`src/rtl/bram_port_pkg.sv`:
```
// Shared types and constants for the block-RAM port initiator.
package bram_port_pkg;

  localparam int unsigned RSP_DATA_WIDTH   = 18;
  localparam int unsigned READ_LATENCY_MIN = 1;
  localparam int unsigned READ_LATENCY_MAX = 2;

  typedef struct packed {
    logic [RSP_DATA_WIDTH-1:0] rdata;
    logic                      we;
  } bram_rsp_t;

  // Requests that may be outstanding at once: the RAM pipeline plus enough
  // FIFO slack to keep streaming at full rate while the consumer is ready.
  function automatic int unsigned rsp_depth(input int unsigned read_latency);
    return read_latency + 2;
  endfunction

  function automatic bit latency_legal(input int unsigned read_latency);
    return (read_latency >= READ_LATENCY_MIN) && (read_latency <= READ_LATENCY_MAX);
  endfunction

endpackage

```
`src/rtl/bram_port_rsp_fifo.sv`:
```
// First-word-fall-through response FIFO; head is zero while empty.
module bram_port_rsp_fifo
  import bram_port_pkg::*;
#(
  parameter int unsigned DEPTH     = 3,
  parameter type         payload_t = bram_rsp_t
) (
  input  logic     clka,
  input  logic     rstb,
  input  logic     push,
  input  payload_t push_data,
  input  logic     pop,
  output payload_t head,
  output logic     full,
  output logic     empty
);

  localparam int unsigned PTR_W = (DEPTH > 1) ? $clog2(DEPTH) : 1;
  localparam int unsigned CNT_W = $clog2(DEPTH + 1);

  payload_t             mem [DEPTH];
  logic [PTR_W-1:0]     wr_ptr;
  logic [PTR_W-1:0]     rd_ptr;
  logic [CNT_W-1:0]     count;
  logic                 do_pop;

  function automatic logic [PTR_W-1:0] ptr_inc(input logic [PTR_W-1:0] p);
    return (p == PTR_W'(DEPTH - 1)) ? '0 : p + PTR_W'(1);
  endfunction

  assign empty  = (count == '0);
  assign full   = (count == CNT_W'(DEPTH));
  assign do_pop = pop & ~empty;
  assign head   = empty ? '0 : mem[rd_ptr];

  always_ff @(posedge clka) begin
    if (rstb) begin
      wr_ptr <= '0;
      rd_ptr <= '0;
      count  <= '0;
    end else begin
      if (push)   wr_ptr <= ptr_inc(wr_ptr);
      if (do_pop) rd_ptr <= ptr_inc(rd_ptr);
      case ({push, do_pop})
        2'b10:   count <= count + CNT_W'(1);
        2'b01:   count <= count - CNT_W'(1);
        default: count <= count;
      endcase
    end
  end

  // NOTE: storage carries no reset; the pointers and count alone decide which
  // entries are live, so clearing them is enough and keeps this a plain RAM.
  always_ff @(posedge clka) begin
    if (push) mem[wr_ptr] <= push_data;
  end

  always_ff @(posedge clka) begin
    if (!rstb) begin
      assert (!(push && full))
        else $error("bram_port_rsp_fifo: push into full FIFO");
    end
  end

endmodule

```
`src/rtl/bram_port_initiator.sv`:
```
// Valid/ready front end for one block-RAM port with credit-based response buffering.
// Optional write acknowledgements: define BRAM_PORT_INITIATOR_WR_ACK_EN.
module bram_port_initiator
  import bram_port_pkg::*;
#(
  parameter int unsigned ADDR_WIDTH   = 10,
  parameter int unsigned DATA_WIDTH   = 18,
  parameter int unsigned READ_LATENCY = 1
) (
  input  logic                  clka,
  input  logic                  rstb,
  input  logic                  req_valid_i,
  output logic                  req_ready_o,
  input  logic                  req_we_i,
  input  logic [ADDR_WIDTH-1:0] req_addr_i,
  input  logic [DATA_WIDTH-1:0] req_wdata_i,
  output logic                  rsp_valid_o,
  input  logic                  rsp_ready_i,
  output logic [DATA_WIDTH-1:0] rsp_rdata_o,
  output logic                  rsp_we_o,
  output logic                  bram_en_o,
  output logic                  bram_we_o,
  output logic [ADDR_WIDTH-1:0] bram_addr_o,
  output logic [DATA_WIDTH-1:0] bram_din_o,
  output logic                  bram_regce_o,
  output logic                  bram_rst_o,
  input  logic [DATA_WIDTH-1:0] bram_dout_i
);

`ifdef BRAM_PORT_INITIATOR_WR_ACK_EN
  localparam bit WR_ACK = 1'b1;
`else
  localparam bit WR_ACK = 1'b0;
`endif

  localparam int unsigned D     = rsp_depth(READ_LATENCY);
  localparam int unsigned CNT_W = $clog2(D + 1);

  typedef struct packed {
    logic [DATA_WIDTH-1:0] rdata;
    logic                  we;
  } rsp_t;

  logic [CNT_W-1:0]        cnt;
  logic [READ_LATENCY-1:0] tag_v;
  logic [READ_LATENCY-1:0] tag_we;
  logic                    track;
  logic                    pop;
  logic                    fifo_full;
  logic                    fifo_empty;
  rsp_t                    fifo_in;
  rsp_t                    fifo_head;

  // NOTE: ready comes only from the registered credit count, so a stalled
  // consumer can never form a combinational loop back into the request side.
  assign req_ready_o  = (cnt < CNT_W'(D));
  assign bram_en_o    = req_valid_i & req_ready_o;
  assign bram_we_o    = bram_en_o & req_we_i;
  assign bram_addr_o  = req_addr_i;
  assign bram_din_o   = req_wdata_i;
  assign bram_regce_o = 1'b1;
  assign bram_rst_o   = rstb;

  assign track = bram_en_o & (~req_we_i | WR_ACK);
  assign pop   = rsp_valid_o & rsp_ready_i;

  always_ff @(posedge clka) begin
    if (rstb) begin
      cnt <= '0;
    end else begin
      case ({track, pop})
        2'b10:   cnt <= cnt + CNT_W'(1);
        2'b01:   cnt <= cnt - CNT_W'(1);
        default: cnt <= cnt;
      endcase
    end
  end

  // Tags ride alongside the RAM's fixed read pipeline.
  always_ff @(posedge clka) begin
    if (rstb) begin
      tag_v  <= '0;
      tag_we <= '0;
    end else begin
      tag_v[0]  <= track;
      tag_we[0] <= track & req_we_i;
      for (int i = 1; i < READ_LATENCY; i++) begin
        tag_v[i]  <= tag_v[i-1];
        tag_we[i] <= tag_we[i-1];
      end
    end
  end

  assign fifo_in.rdata = tag_we[READ_LATENCY-1] ? '0 : bram_dout_i;
  assign fifo_in.we    = tag_we[READ_LATENCY-1];

  bram_port_rsp_fifo #(
    .DEPTH     (D),
    .payload_t (rsp_t)
  ) u_rsp_fifo (
    .clka      (clka),
    .rstb      (rstb),
    .push      (tag_v[READ_LATENCY-1]),
    .push_data (fifo_in),
    .pop       (pop),
    .head      (fifo_head),
    .full      (fifo_full),
    .empty     (fifo_empty)
  );

  assign rsp_valid_o = ~fifo_empty;
  assign rsp_rdata_o = fifo_head.rdata;
  assign rsp_we_o    = WR_ACK & fifo_head.we;

  // A full FIFO means every credit is parked there, so ready must be low.
  always_ff @(posedge clka) begin
    if (!rstb) begin
      assert (latency_legal(READ_LATENCY))
        else $error("bram_port_initiator: illegal READ_LATENCY %0d", READ_LATENCY);
      assert (!(fifo_full && req_ready_o))
        else $error("bram_port_initiator: credit count out of step with FIFO");
    end
  end

endmodule

```
`config.mk`:
```
export PLATFORM = asap7
export DESIGN_NAME = bram_port_initiator
export DESIGN_NICKNAME = d
export VERILOG_FILES = /design/src/rtl/bram_port_pkg.sv /design/src/rtl/bram_port_rsp_fifo.sv /design/src/rtl/bram_port_initiator.sv
export SDC_FILE = /design/constraint.sdc
export NUM_CORES = 1
export LEC_CHECK = 0
export BUFFER_PORTS_ARGS = -buffer_cell BUFx2_ASAP7_75t_R
export CAP_MARGIN = 5
export CELL_PAD_IN_SITES_DETAIL_PLACEMENT = 0
export CELL_PAD_IN_SITES_GLOBAL_PLACEMENT = 1
export CORE_UTILIZATION = 25
export CORNER = WC
export CTS_BUF_LIST = BUFx4_ASAP7_75t_R
export DETAILED_ROUTE_END_ITERATION = 8
export PLACE_DENSITY = 0.63
export SKIP_CTS_REPAIR_TIMING = 1
export SLEW_MARGIN = 10
export SYNTH_ARGS = -nofsm -noshare
export SYNTH_HDL_FRONTEND = slang
export SYNTH_SLANG_ARGS = --single-unit
```
`constraint.sdc`:
```
# times in ps, capacitances in fF
create_clock -name clka -period 364 [get_ports clka]
set_clock_uncertainty 15 [all_clocks]
set_input_delay 72.8 -clock clka [delete_from_list [all_inputs] [get_ports clka]]
set_output_delay 72.8 -clock clka [all_outputs]
set_load 1 [all_outputs]
```
### Word level (Yosys, flattened, before mapping)

Memory sizes are Yosys's and may differ from the RTL's. A register that Yosys moved wholly into a read port is not among the register bits.
Index checks and enable logic that the tools add are counted.
Widths: inputs -> output; s select.

* register bits after elaboration: 10
* memories: 1
* RAM bits: 57
* word-level logic and storage cells: 41
* input bits: 51

* equal/unequal tests: 6
* bitwise logic cells: 8
* multiplexer cells: 10
* reduce and logical (&&, ||, !) cells: 3
* magnitude comparators: 1
* $add $sub $neg: 6

Memory list
* u_rsp_fifo.mem: depth 3, bits a word 19, rd ports 1, clocked after Yosys merged registers in 1, wr ports 1, RTL line bram_port_rsp_fifo.sv:21 `payload_t mem [DEPTH];`

Operator list (count)
* $mux 19: 1
* $mux 18: 1
* $add 2x1->2 const B: 4
* $eq 2x2->1 const B: 4
* $mux 2: 4
* $pmux 2 s2: 2
* $and 1x1->1: 6
* $eq 2x1->1 const B: 2
* $reduce_bool 2->1: 2
* $sub 2x1->2 const B: 2
* $logic_not 2->1: 1
* $lt 2x2->1 const B: 1
* $mux 1: 2
* $not 1->1: 2

### Longest topological paths before layout

Gate-level depths: netlist of the first run.

* depth after elaboration: 6
* depth in mapped cells: 6
* depth with buffers taken out: 4

### Hierarchy

Synthesis of the first run repeated with hierarchy kept, for this count alone.

* cells, all modules: 405
* area, all modules: 49.762 um2

Modules (own cells, without submodules)
* bram_port_rsp_fifo: area each 43.142 um2, instances 1, cells each 328
* bram_port_initiator: area each 6.619 um2, instances 1, cells each 77

### Worst setup path after synthesis of the first run

Ideal clock, no wire load.

* kind: reg2out
* start: register u_rsp_fifo.count[0]
* end: output rsp_rdata_o[1]
* setup slack: 8.1 ps
* cell stages (with the launch flop): 5
* buffers on the path: 2
* data arrival time: 268.1 ps
* cell sequence: DFFHQNx1 > NAND2x1 > BUFx3 > BUFx3 > OA21x2

* cells in the longest elaborated chain, start to end: 2

RTL lines
* start, declared: RTL line bram_port_rsp_fifo.sv:24 `logic [CNT_W-1:0] count;`
* start signal, assigned: RTL line bram_port_rsp_fifo.sv:45 `2'b10: count <= count + CNT_W'(1);`
* start signal, assigned: RTL line bram_port_rsp_fifo.sv:46 `2'b01: count <= count - CNT_W'(1);`
* start signal, assigned: RTL line bram_port_rsp_fifo.sv:47 `default: count <= count;`
* $logic_not 2->1: RTL line bram_port_rsp_fifo.sv:31 `assign empty = (count == '0);`
* $mux 19: RTL line bram_port_rsp_fifo.sv:34 `assign head = empty ? '0 : mem[rd_ptr];`
* end, declared: RTL line bram_port_initiator.sv:19 `output logic [DATA_WIDTH-1:0] rsp_rdata_o,`

No other way between the ends.

==> results.md, run 1 <==
* Number of global-route vias before repair at 2823
* Chip height at 15.7 um
* Hold Worst Slack at 11.5 ps
* Drt initial violations at 89
* Final-stage net count at 468
* #FFs+latches synth at 65
* Layout Cells excl Fill at 522
* Part of the cycle the worst path needs at 129%
* Avg Cell Area, Syn at 0.128 um^2
* Most frequent cells in the layout: 73 x BUFx2, 72 x NOR2x1, 63 x DFFHQNx1
* Die W at 15.7 um
* Critical Path AT at 380 ps
* First drt pass iteration count at 3
* FP Rows at 50
* Num ports at 104
* Max-capacitance violation count at 0
* Synth warn at 1
* CTS tree: done
* Synth Net Count at 419
* Post-synthesis simple-gate area fraction at 21.6%
* Gr ovfl total at 0
* Ant. Diodes at 0
* Total power at 437 uW
* Period minus WS final at 468 ps
* Ratio of cells with drive above 1 in the final layout at 46.2%
* Drt via density at 5.91
* Failing checks: setup timing
* Post-Syn Area at 47.1 um^2
* Syn Inst Count at 368
* Final setup margin at -104 ps
* Post-route ant nets at 0
* Outcome: complete, but fails checks
* CP Max Fanout at 20
* Layout Cell Area excl Fill at 53.3 um^2
* Pwr per Cell Area at 8200 mW/mm^2
* Max transition margin at 68.3%
* Static leakage at 704 nW
* Compound-Gate Fraction of Synth Area at 22.3%
* Register area share after synthesis at 40.3%
* Adder-cell share of the synthesized area at 0%
* Xor and xnor area share after synthesis at 0.682%
* Root buffer cell: BUFx4
* Final Setup Violations at 21
* Least-Margin Pin Slew at 101 ps
* Clock latency on the worst-skew pair at 93 ps
* RSZ-0062 raised after global routing: yes
* Crit path launch type: flop
* Via count at 3085
* Core Area at 184 um^2
* Synth cell types at 27
* Final WL at 866 um
* Reg clk slew, reported paths at 35 ps
* Num CTS Buffers at 9
* Fin Setup TNS at -1877 ps
* Final Hold Vio Count at 0
* Total global-route track usage at 4.42%
* CTS sink count at 65
* Main combinational cell family by area after synthesis: compound AO/OA/AOI/OAI gates
* Crit end category: primary output
* RePlAce Congestion at 0.540
* R2r startpoint: u_rsp_fifo.count[1]$_SDFFE_PP0P_
* Wire length per cell at 1.66 um
* HPWL after DPL at 587 um
* Final Max Slew Viols at 0
* Placed Area at 49.4 um^2
* FMAX at 2.14 GHz
* PortBufs at 45
* Cells after DPL at 478
* Setup Crit Path Kind: reg -> out
* Most common cell after layout, fill and taps aside: BUFx2
* Initial core utilization at 25.5%
* H-Tree Depth at 3
* Hold_sp: req_we_i
* Largest net degree at the start of global routing at 21
* Longest Clk Path Bufs at 2
* Tightest Hold Check Type: in -> reg
* Die area at 247 um^2
* Residual DRC count at 0
* Global-route wire length before repair at 1350 um
* Worst path required time at 276 ps
* Area Growth Syn to Fin at 13.3%
* Maximum vdd drop at 1.81 mV
-- state kept, by name, summed over array words and instances (netlist names), named ones only --
name and count:
u_rsp_fifo.mem 54, cnt 2, u_rsp_fifo.rd_ptr 2, u_rsp_fifo.count 2, u_rsp_fifo.wr_ptr 2, tag_v 1
-- layout make-up --
type | count | area [um^2]
Tie cell | 2 | 0.0875
Sequential cell | 65 | 19.0
Clock buffer | 9 | 0.919
Inverter | 27 | 1.21
Fill cell | 877 | 131
Multi-Input combinational cell | 220 | 21.1
Clock inverter | 7 | 0.554
Timing Repair Buffer | 92 | 7.60
Tap cell | 100 | 2.92
-- worst max-delay path: stages, from the launching register on --
cell	delay, ps
DFFHQNx2	94
BUFx6f	48
NAND2x1	17
OA211x2	57
OA21x2	38
BUFx2	30
-- worst paths after layout --
check,end,slack [ps],cells past startpoint
worst max-delay path,rsp_rdata_o[2],-104,5
worst min-delay path,tag_v$_SDFF_PP0_,12,3
worst max register to register,cnt[0]$_SDFFE_PP0P_,26,5
worst min register to register,u_rsp_fifo.mem[1][5]$_DFFE_PP_,92,2
-- power by group --
group / leakage [nW] / switching (mW) / total [mW] / internal, mW
Combinational: 501 / 0.0404 / 0.110 / 0.0691
Sequential: 179 / 0.0172 / 0.221 / 0.204
Clock: 23.3 / 0.0646 / 0.106 / 0.0413
Total: 704 / 0.122 / 0.437 / 0.314
-- kinds of logic (layout without fill, tap and decap cells) --
logic type / Yosys count / in the layout
other: 2 / 2
xor gates and xnor gates: 2 / 2
and+or+nand+nor: 115 / 115
DFF: 65 / 65
AOI/OAI and AO/OA: 103 / 103
buffers and inverters: 81 / 135
-- stage by stage --
| stage | setup WS, ps | utilization, % |
|---|---|---|
| after floorplan | 8.12 | - |
| after global placement | -1.52 | 26.8 |
| after detailed placement | -4.90 | 26.8 |
| after CTS | -114 | 27.6 |
| after global routing | -123 | 28.9 |
| final | -104 | 28.9 |
-- cell usage after synthesis, drive strengths merged --
library cell / number / area (um^2)
NOR2: 72 / 6.30
DFFHQN: 65 / 19.0
AO21: 57 / 5.42
BUF: 54 / 5.80
INV: 27 / 1.21
NAND2: 21 / 1.84
OA21: 21 / 2.14
OA211: 20 / 2.33
AND2: 7 / 0.612
AND3: 6 / 0.554
AND4: 3 / 0.306
OR4: 3 / 0.306
AOI21: 2 / 0.233
OAI21: 2 / 0.233
OR3: 2 / 0.175
XNOR2: 2 / 0.321
AOI22: 1 / 0.146
OR2: 1 / 0.0875
TIEHI: 1 / 0.0437
TIELO: 1 / 0.0437
-- per-layer routing --
metal | vias up | track usage (%) | wire [um]
M1 | 1264 | - | -
M2 | 1607 | 9.78 | 385
M3 | 136 | 7.90 | 371
M4 | 70 | 2.30 | 71
M5 | 8 | 1.79 | 37
M6 | 0 | 0.0772 | 0
M7 | - | 0 | 0
Power figures use the tool's default switching activity.
==> run 2: changes to the inputs <==
- GPL_ROUTABILITY_DRIVEN: default -> 0
- SETUP_SLACK_MARGIN: default -> 50.0
==> run 2 against run 1 <==
- the run still ends with setup timing unresolved
- core utilization rose by 2.8 points
- count of clock-buffer cells in the layout grew 2
- non-clock buffer count grew 18
- critical endpoint is now rsp_rdata_o[4]
- critical path depth unchanged
==> results.md, run 2 (synthesized netlist as in run 1, its figures left out) <==
* Outcome: complete, but fails checks
* Failing checks: setup timing
* Num ports at 104 (unchanged)
* Area of the multi-input gates at 23.7 um^2 (+12%)
* Dpl ws at -6.00 ps (-1.10 ps)
* Reg-to-Reg End: u_rsp_fifo.rd_ptr[0]$_SDFFE_PP0P_
* Layout Cell Area excl Fill at 58.6 um^2 (+9.8%)
* Clock latency on the worst-skew pair at 89 ps (-3 ps)
* Maximum vdd drop at 1.93 mV (+6.5%)
* NetSw at 122 uW (+0.27%)
* Via count at 3099 (+0.45%)
* Placed Area at 52.3 um^2 (+5.8%)
* Hold_sp: bram_dout_i[10]
* Fin Setup TNS at -1911 ps (-34.0 ps)
* Number of global-route vias before repair at 2823 (unchanged)
* Core Area at 184 um^2 (unchanged)
* Fill count at 848 (-3.3%)
* H-Tree Depth at 3 (unchanged)
* Part of the cycle the worst path needs at 130% (+1.4 points)
* Register share of total power at 50.3% (-0.3 points)
* Root buffer cell: BUFx4
* Num CTS Buffers at 9 (unchanged)
* Pwr per Cell Area at 7700 mW/mm^2 (-6.1%)
* HPWL after DPL at 605 um (+3.1%)
* Worst path required time at 276 ps (about the same)
* FMAX at 2.11 GHz (-1.1%)
* Total global-route track usage at 4.24% (-0.18 points)
* Crit end category: primary output
* Cells after DPL at 482 (+0.84%)
* Final setup margin at -109 ps (-5.27 ps)
* Residual DRC count at 0 (unchanged)
* CTS tree: done
* Die area at 247 um^2 (unchanged)
* Reg2reg setup slack at 49 ps (+23 ps)
* Largest net degree at the start of global routing at 25 (+19%)
* Hold Worst Slack at 6.63 ps (-4.89 ps)
* Initial core utilization at 25.5% (unchanged)
* Core Util, Final at 31.8% (+2.8 points)
* Chip height at 15.7 um (unchanged)
* FP Rows at 50 (unchanged)
* Layout Cells excl Fill at 540 (+3.4%)
* Most common cell after layout, fill and taps aside: BUFx2
* Longest Clk Path Bufs at 2 (unchanged)
* DRT M2 WL at 391 um (+1.6%)
* Clock share of power at 22.9% (-1.3 points)
* Final Setup Violations at 21 (unchanged)
* Endpoint, Worst Hold: u_rsp_fifo.mem[1][11]$_DFFE_PP_
* Most frequent cells in the layout: 70 x BUFx2, 63 x DFFHQNx1, 38 x NOR2x1
* Switching Share at 27.1% (-0.79 points)
* Internal at 328 uW (+4.3%)
* Critical Path AT at 385 ps (+5 ps)
* Final WL at 893 um (+3.1%)
* Final Max Slew Viols at 0 (unchanged)
* First drt pass iteration count at 4 (+1)
* Number of flip-flops in the largest register at 54 (unchanged)
* Final-stage net count at 486 (+3.8%)
* Gr ovfl total at 0 (unchanged)
* R2r worst-path depth at 5 (unchanged)
* Drt initial violations at 51 (-43%)
* FF+latch area at 19.0 um^2 (unchanged)
* Routed length on M4 at 64 um (-9.9%)
* Post-route ant nets at 0 (unchanged)
* Least-Margin Pin Slew at 86.6 ps (-14.9 ps)
* Drt via density at 5.74 (-2.9%)
* Ant. Diodes at 0 (unchanged)
* R2r startpoint: u_rsp_fifo.count[0]$_SDFFE_PP0P_
* Global-route wire length before repair at 1320 um (-2.4%)
* Area Growth Syn to Fin at 24.5%
* Max-capacitance violation count at 0 (unchanged)
* Final Hold Vio Count at 0 (unchanged)
* Most flop-heavy register: u_rsp_fifo.mem
* Wire length per cell at 1.65 um (-0.32%)
* CTS sink count at 65 (unchanged)
* Ratio of cells with drive above 1 in the final layout at 57.5% (+11 points)
* Crit path launch type: flop
* Logic pwr share at 26.8% (+1.7 points)
* Period minus WS final at 473 ps (+5.27 ps)
* Tightest Hold Check Type: in -> reg
* PortBufs at 45 (unchanged)
* Total power at 451 uW (+3.2%)
* Wire length on M3 at 402 um (+8.4%)
* Max transition margin at 72.9% (+4.6 points)
* Static leakage at 871 nW (+24%)
* Reg clk slew, reported paths at 33 ps (-2 ps)
* Die W at 15.7 um (unchanged)
* Hold Path Depth at 2 (-1)
* CP Max Fanout at 16 (-20%)
* RSZ-0062 raised after global routing: yes
* Setup Crit Path Kind: reg -> out
## run 2: cell type report
type                    instances  area share, %
clock buffers                  11           1.92
clock inverters                 5          0.498
inverters                      27           2.09
multi-input cells             220           40.4
flip-flops and latches         65           32.4
well taps                     100           4.98
tie cells                       2          0.149
repair buffers                110           17.6
## run 2: power groups by stage
stage / sequential (mW) / clock [mW] / combinational, mW
after global placement: 0.233 / 0 / 0.109
after floorplan: 0.232 / 0 / 0.0999
after global routing: 0.229 / 0.112 / 0.128
after detailed placement: 0.234 / 0 / 0.110
final: 0.227 / 0.103 / 0.121
after CTS: 0.227 / 0.105 / 0.110
## run 2: worst max path at each step
stage / from / end / slack (ps) / depth (start not counted)
after floorplan: u_rsp_fifo.count[0]$_SDFFE_PP0P_ / rsp_rdata_o[1] / 14 / 4
after global placement: flop / rsp_rdata_o[15] / -6 / 4
after detailed placement: flop / rsp_rdata_o[15] / -6 / 4
after CTS: flop / rsp_rdata_o[6] / -111 / 5
after global routing: flop / rsp_rdata_o[4] / -126 / 5
final: flop / rsp_rdata_o[4] / -109 / 5
## run 2: per-layer routing
layer | track usage (%) | share of wire [%] | vias to the layer above
M7 | 0 | 0 | -
M6 | 0.232 | 0.34 | 0
M5 | 1.46 | 3.5 | 18
M4 | 2.62 | 7.2 | 55
M3 | 7.43 | 45 | 97
M2 | 9.29 | 44 | 1629
M1 | - | - | 1300
## run 2: critical path, stage by stage (launching register included)
cell and delay (ps):
DFFHQNx2 102, BUFx6f 46, NAND2x1 17, OA211x2 56, OA21x2 38, BUFx2 30
==> run 3: changes to the inputs <==
- PLACE_DENSITY: 0.63 -> 0.65
- clock period: 364 -> 420 ps (I/O delays scaled with it)
==> run 3 against run 2 <==
- the flow still finishes with violations (setup timing)
- cell area fell by 12%
- global-route usage barely moved
- critical path depth did not move
- setup slack improved by 46 ps
- routed wire length fell by 7.2%
- die area did not move
- via count fell by 7.5%
- register-to-register slack improved by 23 ps
- critical endpoint is now rsp_rdata_o[0]
- count of clock-buffer cells in the layout rose by 3
==> results.md, run 3 (synthesized netlist as in run 1, its figures left out) <==
* Area of the multi-input gates at 21.0 um^2 (-11%)
* Total global-route track usage at 4.28% (+0.048 points)
* Fill count at 852 (+0.47%)
* Layout Cells excl Fill at 494 (-8.5%)
* Final Setup Violations at 18 (-14%)
* Critical path depth in cells at 5 (unchanged)
* Crit path launch type: flop
* Final Max Slew Viols at 0 (unchanged)
* Setup Crit Path Kind: reg -> out
* R2r startpoint: u_rsp_fifo.wr_ptr[0]$_SDFFE_PP0P_
* Chip height at 15.7 um (unchanged)
* Outcome: complete, but fails checks
* Wire length per cell at 1.68 um (+1.5%)
* HPWL after DPL at 560 um (-7.4%)
* CTS tree: done
* M3 Use GR at 7.88% (+0.46 points)
* First drt pass iteration count at 3 (-1)
* Largest delay contributor family on the critical path: flip-flops
* Tightest Hold Check Type: in -> reg
* Maximum vdd drop at 1.69 mV (-13%)
* CP Max Fanout at 18 (+2)
* Final setup margin at -63.5 ps (+45.6 ps)
* Reg-to-Reg End: u_rsp_fifo.mem[1][9]$_DFFE_PP_
* Switching Share at 25.5% (-1.7 points)
* Clock latency on the worst-skew pair at 90 ps (about the same)
* FMAX at 2.07 GHz
* Least-Margin Pin Slew at 116 ps (+29.9 ps)
* H-Tree Depth at 3 (unchanged)
* Internal at 280 uW (-14%)
* R2r worst-path depth at 5 (unchanged)
* Worst stage delay on the critical path at 101 ps (about the same)
* Die area at 247 um^2 (unchanged)
* Via count at 2868 (-7.5%)
* Cells after DPL at 471 (-2.3%)
* Max transition margin at 63.6% (-9.3 points)
* Critical Path, Cell by Cell: BUFx6f -> NAND2x1 -> OA211x2 -> OA21x2 -> BUFx2
* Critical Path AT at 385 ps (about the same)
* Number of global-route vias before repair at 2791 (-1.1%)
* M2 usage at 9.16% (-0.13 points)
* Most frequent cells in the layout: 72 x NOR2x1, 63 x DFFHQNx1, 44 x BUFx2
* Ant. Diodes at 0 (unchanged)
* Largest net degree at the start of global routing at 37 (+48%)
* Core Area at 184 um^2 (unchanged)
* Max-capacitance violation count at 0 (unchanged)
* Global-route wire length before repair at 1310 um (-0.83%)
* Number of flip-flops in the largest register at 54 (unchanged)
* Drt initial violations at 57 (+12%)
* Initial core utilization at 25.5% (unchanged)
* Final-stage net count at 440 (-9.5%)
* Num ports at 104 (unchanged)
* Post-route ant nets at 0 (unchanged)
* Most flop-heavy register: u_rsp_fifo.mem
* Longest Clk Path Bufs at 2 (unchanged)
* Failing checks: setup timing
* Register share of total power at 51.0% (+0.7 points)
* Worst path buffer plus inverter count at 2 (unchanged)
* Clock share of power at 25.4% (+2.5 points)
* M4 global-route usage at 2.44% (-0.18 points)
* Core Util, Final at 27.8% (-4.0 points)
* Ratio of cells with drive above 1 in the final layout at 42.1% (-15 points)
* CTS sink count at 65 (unchanged)
* Final Hold Vio Count at 0 (unchanged)
* Pwr per Cell Area at 7360 mW/mm^2 (-4.5%)
* PortBufs at 45 (unchanged)
* Drt via density at 5.81 (+1.2%)
* Static leakage at 671 nW (-23%)
* Crit end category: primary output
* Part of the cycle the worst path needs at 115%
* NetSw at 96.1 uW (-22%)
* Period minus WS final at 484 ps
* Area Growth Syn to Fin at 8.92%
* Num CTS Buffers at 9 (unchanged)
* FP Rows at 50 (unchanged)
* RSZ-0062 raised after global routing: yes
* Reg2reg setup slack at 72 ps (+23 ps)
* Worst path required time at 321 ps (+45 ps)
* Gr busiest metal: M2
* Reg clk slew, reported paths at 30 ps (-3 ps)
* FF+latch area at 19.0 um^2 (unchanged)
* Logic pwr share at 23.6% (-3.2 points)
* Residual DRC count at 0 (unchanged)
* Final WL at 829 um (-7.2%)
* Root buffer cell: BUFx4
* Most common cell after layout, fill and taps aside: NOR2x1
* Max stage delay cell, worst path: DFFHQNx2
* Die W at 15.7 um (unchanged)
* End point of the critical path: rsp_rdata_o[0]
* Gr ovfl total at 0 (unchanged)
## run 3: cell count changes in the layout (fill, tap and decap cells not counted), sizes merged
cell and change:
INV -3, BUF -43
## run 3: final cells by class
cell class              count  share of cell area, %
tie cells                   2                  0.171
well taps                 100                   5.69
inverters                  27                   2.36
multi-input cells         220                   41.0
clock inverters             2                  0.228
flip-flops and latches     65                   37.0
clock buffers              14                   2.79
repair buffers             64                   10.8
## run 3: through the flow
step           hold slack (ps)  setup slack [ps]  TNS (ps)  cell area [um^2]  total power [mW]
2_1_floorplan             60.3              52.9         0              47.1             0.275
3_3_place_gp              90.4              35.4         0              48.8             0.284
3_5_place_dp              90.2              34.8         0              48.8             0.284
4_1_cts                  -10.4             -70.5     -1236              50.3             0.378
5_1_grt                   2.76             -84.7     -1402              51.3             0.391
6_report                  9.93             -63.5     -1060              51.3             0.377
## run 3: worst min path at each step
| stage | start | endpoint | slack [ps] | cells past startpoint |
|---|---|---|---|---|
| 6_report | req_valid_i | tag_v$_SDFF_PP0_ | 10 | 2 |
| 2_1_floorplan | rstb | cnt[1]$_SDFFE_PP0P_ | 60 | 1 |
| 4_1_cts | rstb | cnt[1]$_SDFFE_PP0P_ | -10 | 2 |
| 5_1_grt | req_valid_i | tag_v$_SDFF_PP0_ | 3 | 2 |
| 3_3_place_gp | u_rsp_fifo.mem[1][6]$_DFFE_PP_ | u_rsp_fifo.mem[1][6]$_DFFE_PP_ | 90 | 2 |
| 3_5_place_dp | u_rsp_fifo.mem[1][5]$_DFFE_PP_ | u_rsp_fifo.mem[1][5]$_DFFE_PP_ | 90 | 2 |
## run 3: power by group through the flow
stage	clock [mW]	combinational [mW]	sequential, mW
2_1_floorplan	0	0.0785	0.197
3_3_place_gp	0	0.0855	0.198
3_5_place_dp	0	0.0861	0.198
4_1_cts	0.0989	0.0865	0.193
5_1_grt	0.103	0.0948	0.193
6_report	0.0958	0.0892	0.192
## run 3: per-layer routing
layer  vias up  share of wire, %  wire, um
M7           -                 0         0
M5          12               3.6        30
M1        1208                 -         -
M2        1477                43       354
M3         110                45       373
M6           2              0.12         1
M4          59               8.3        69
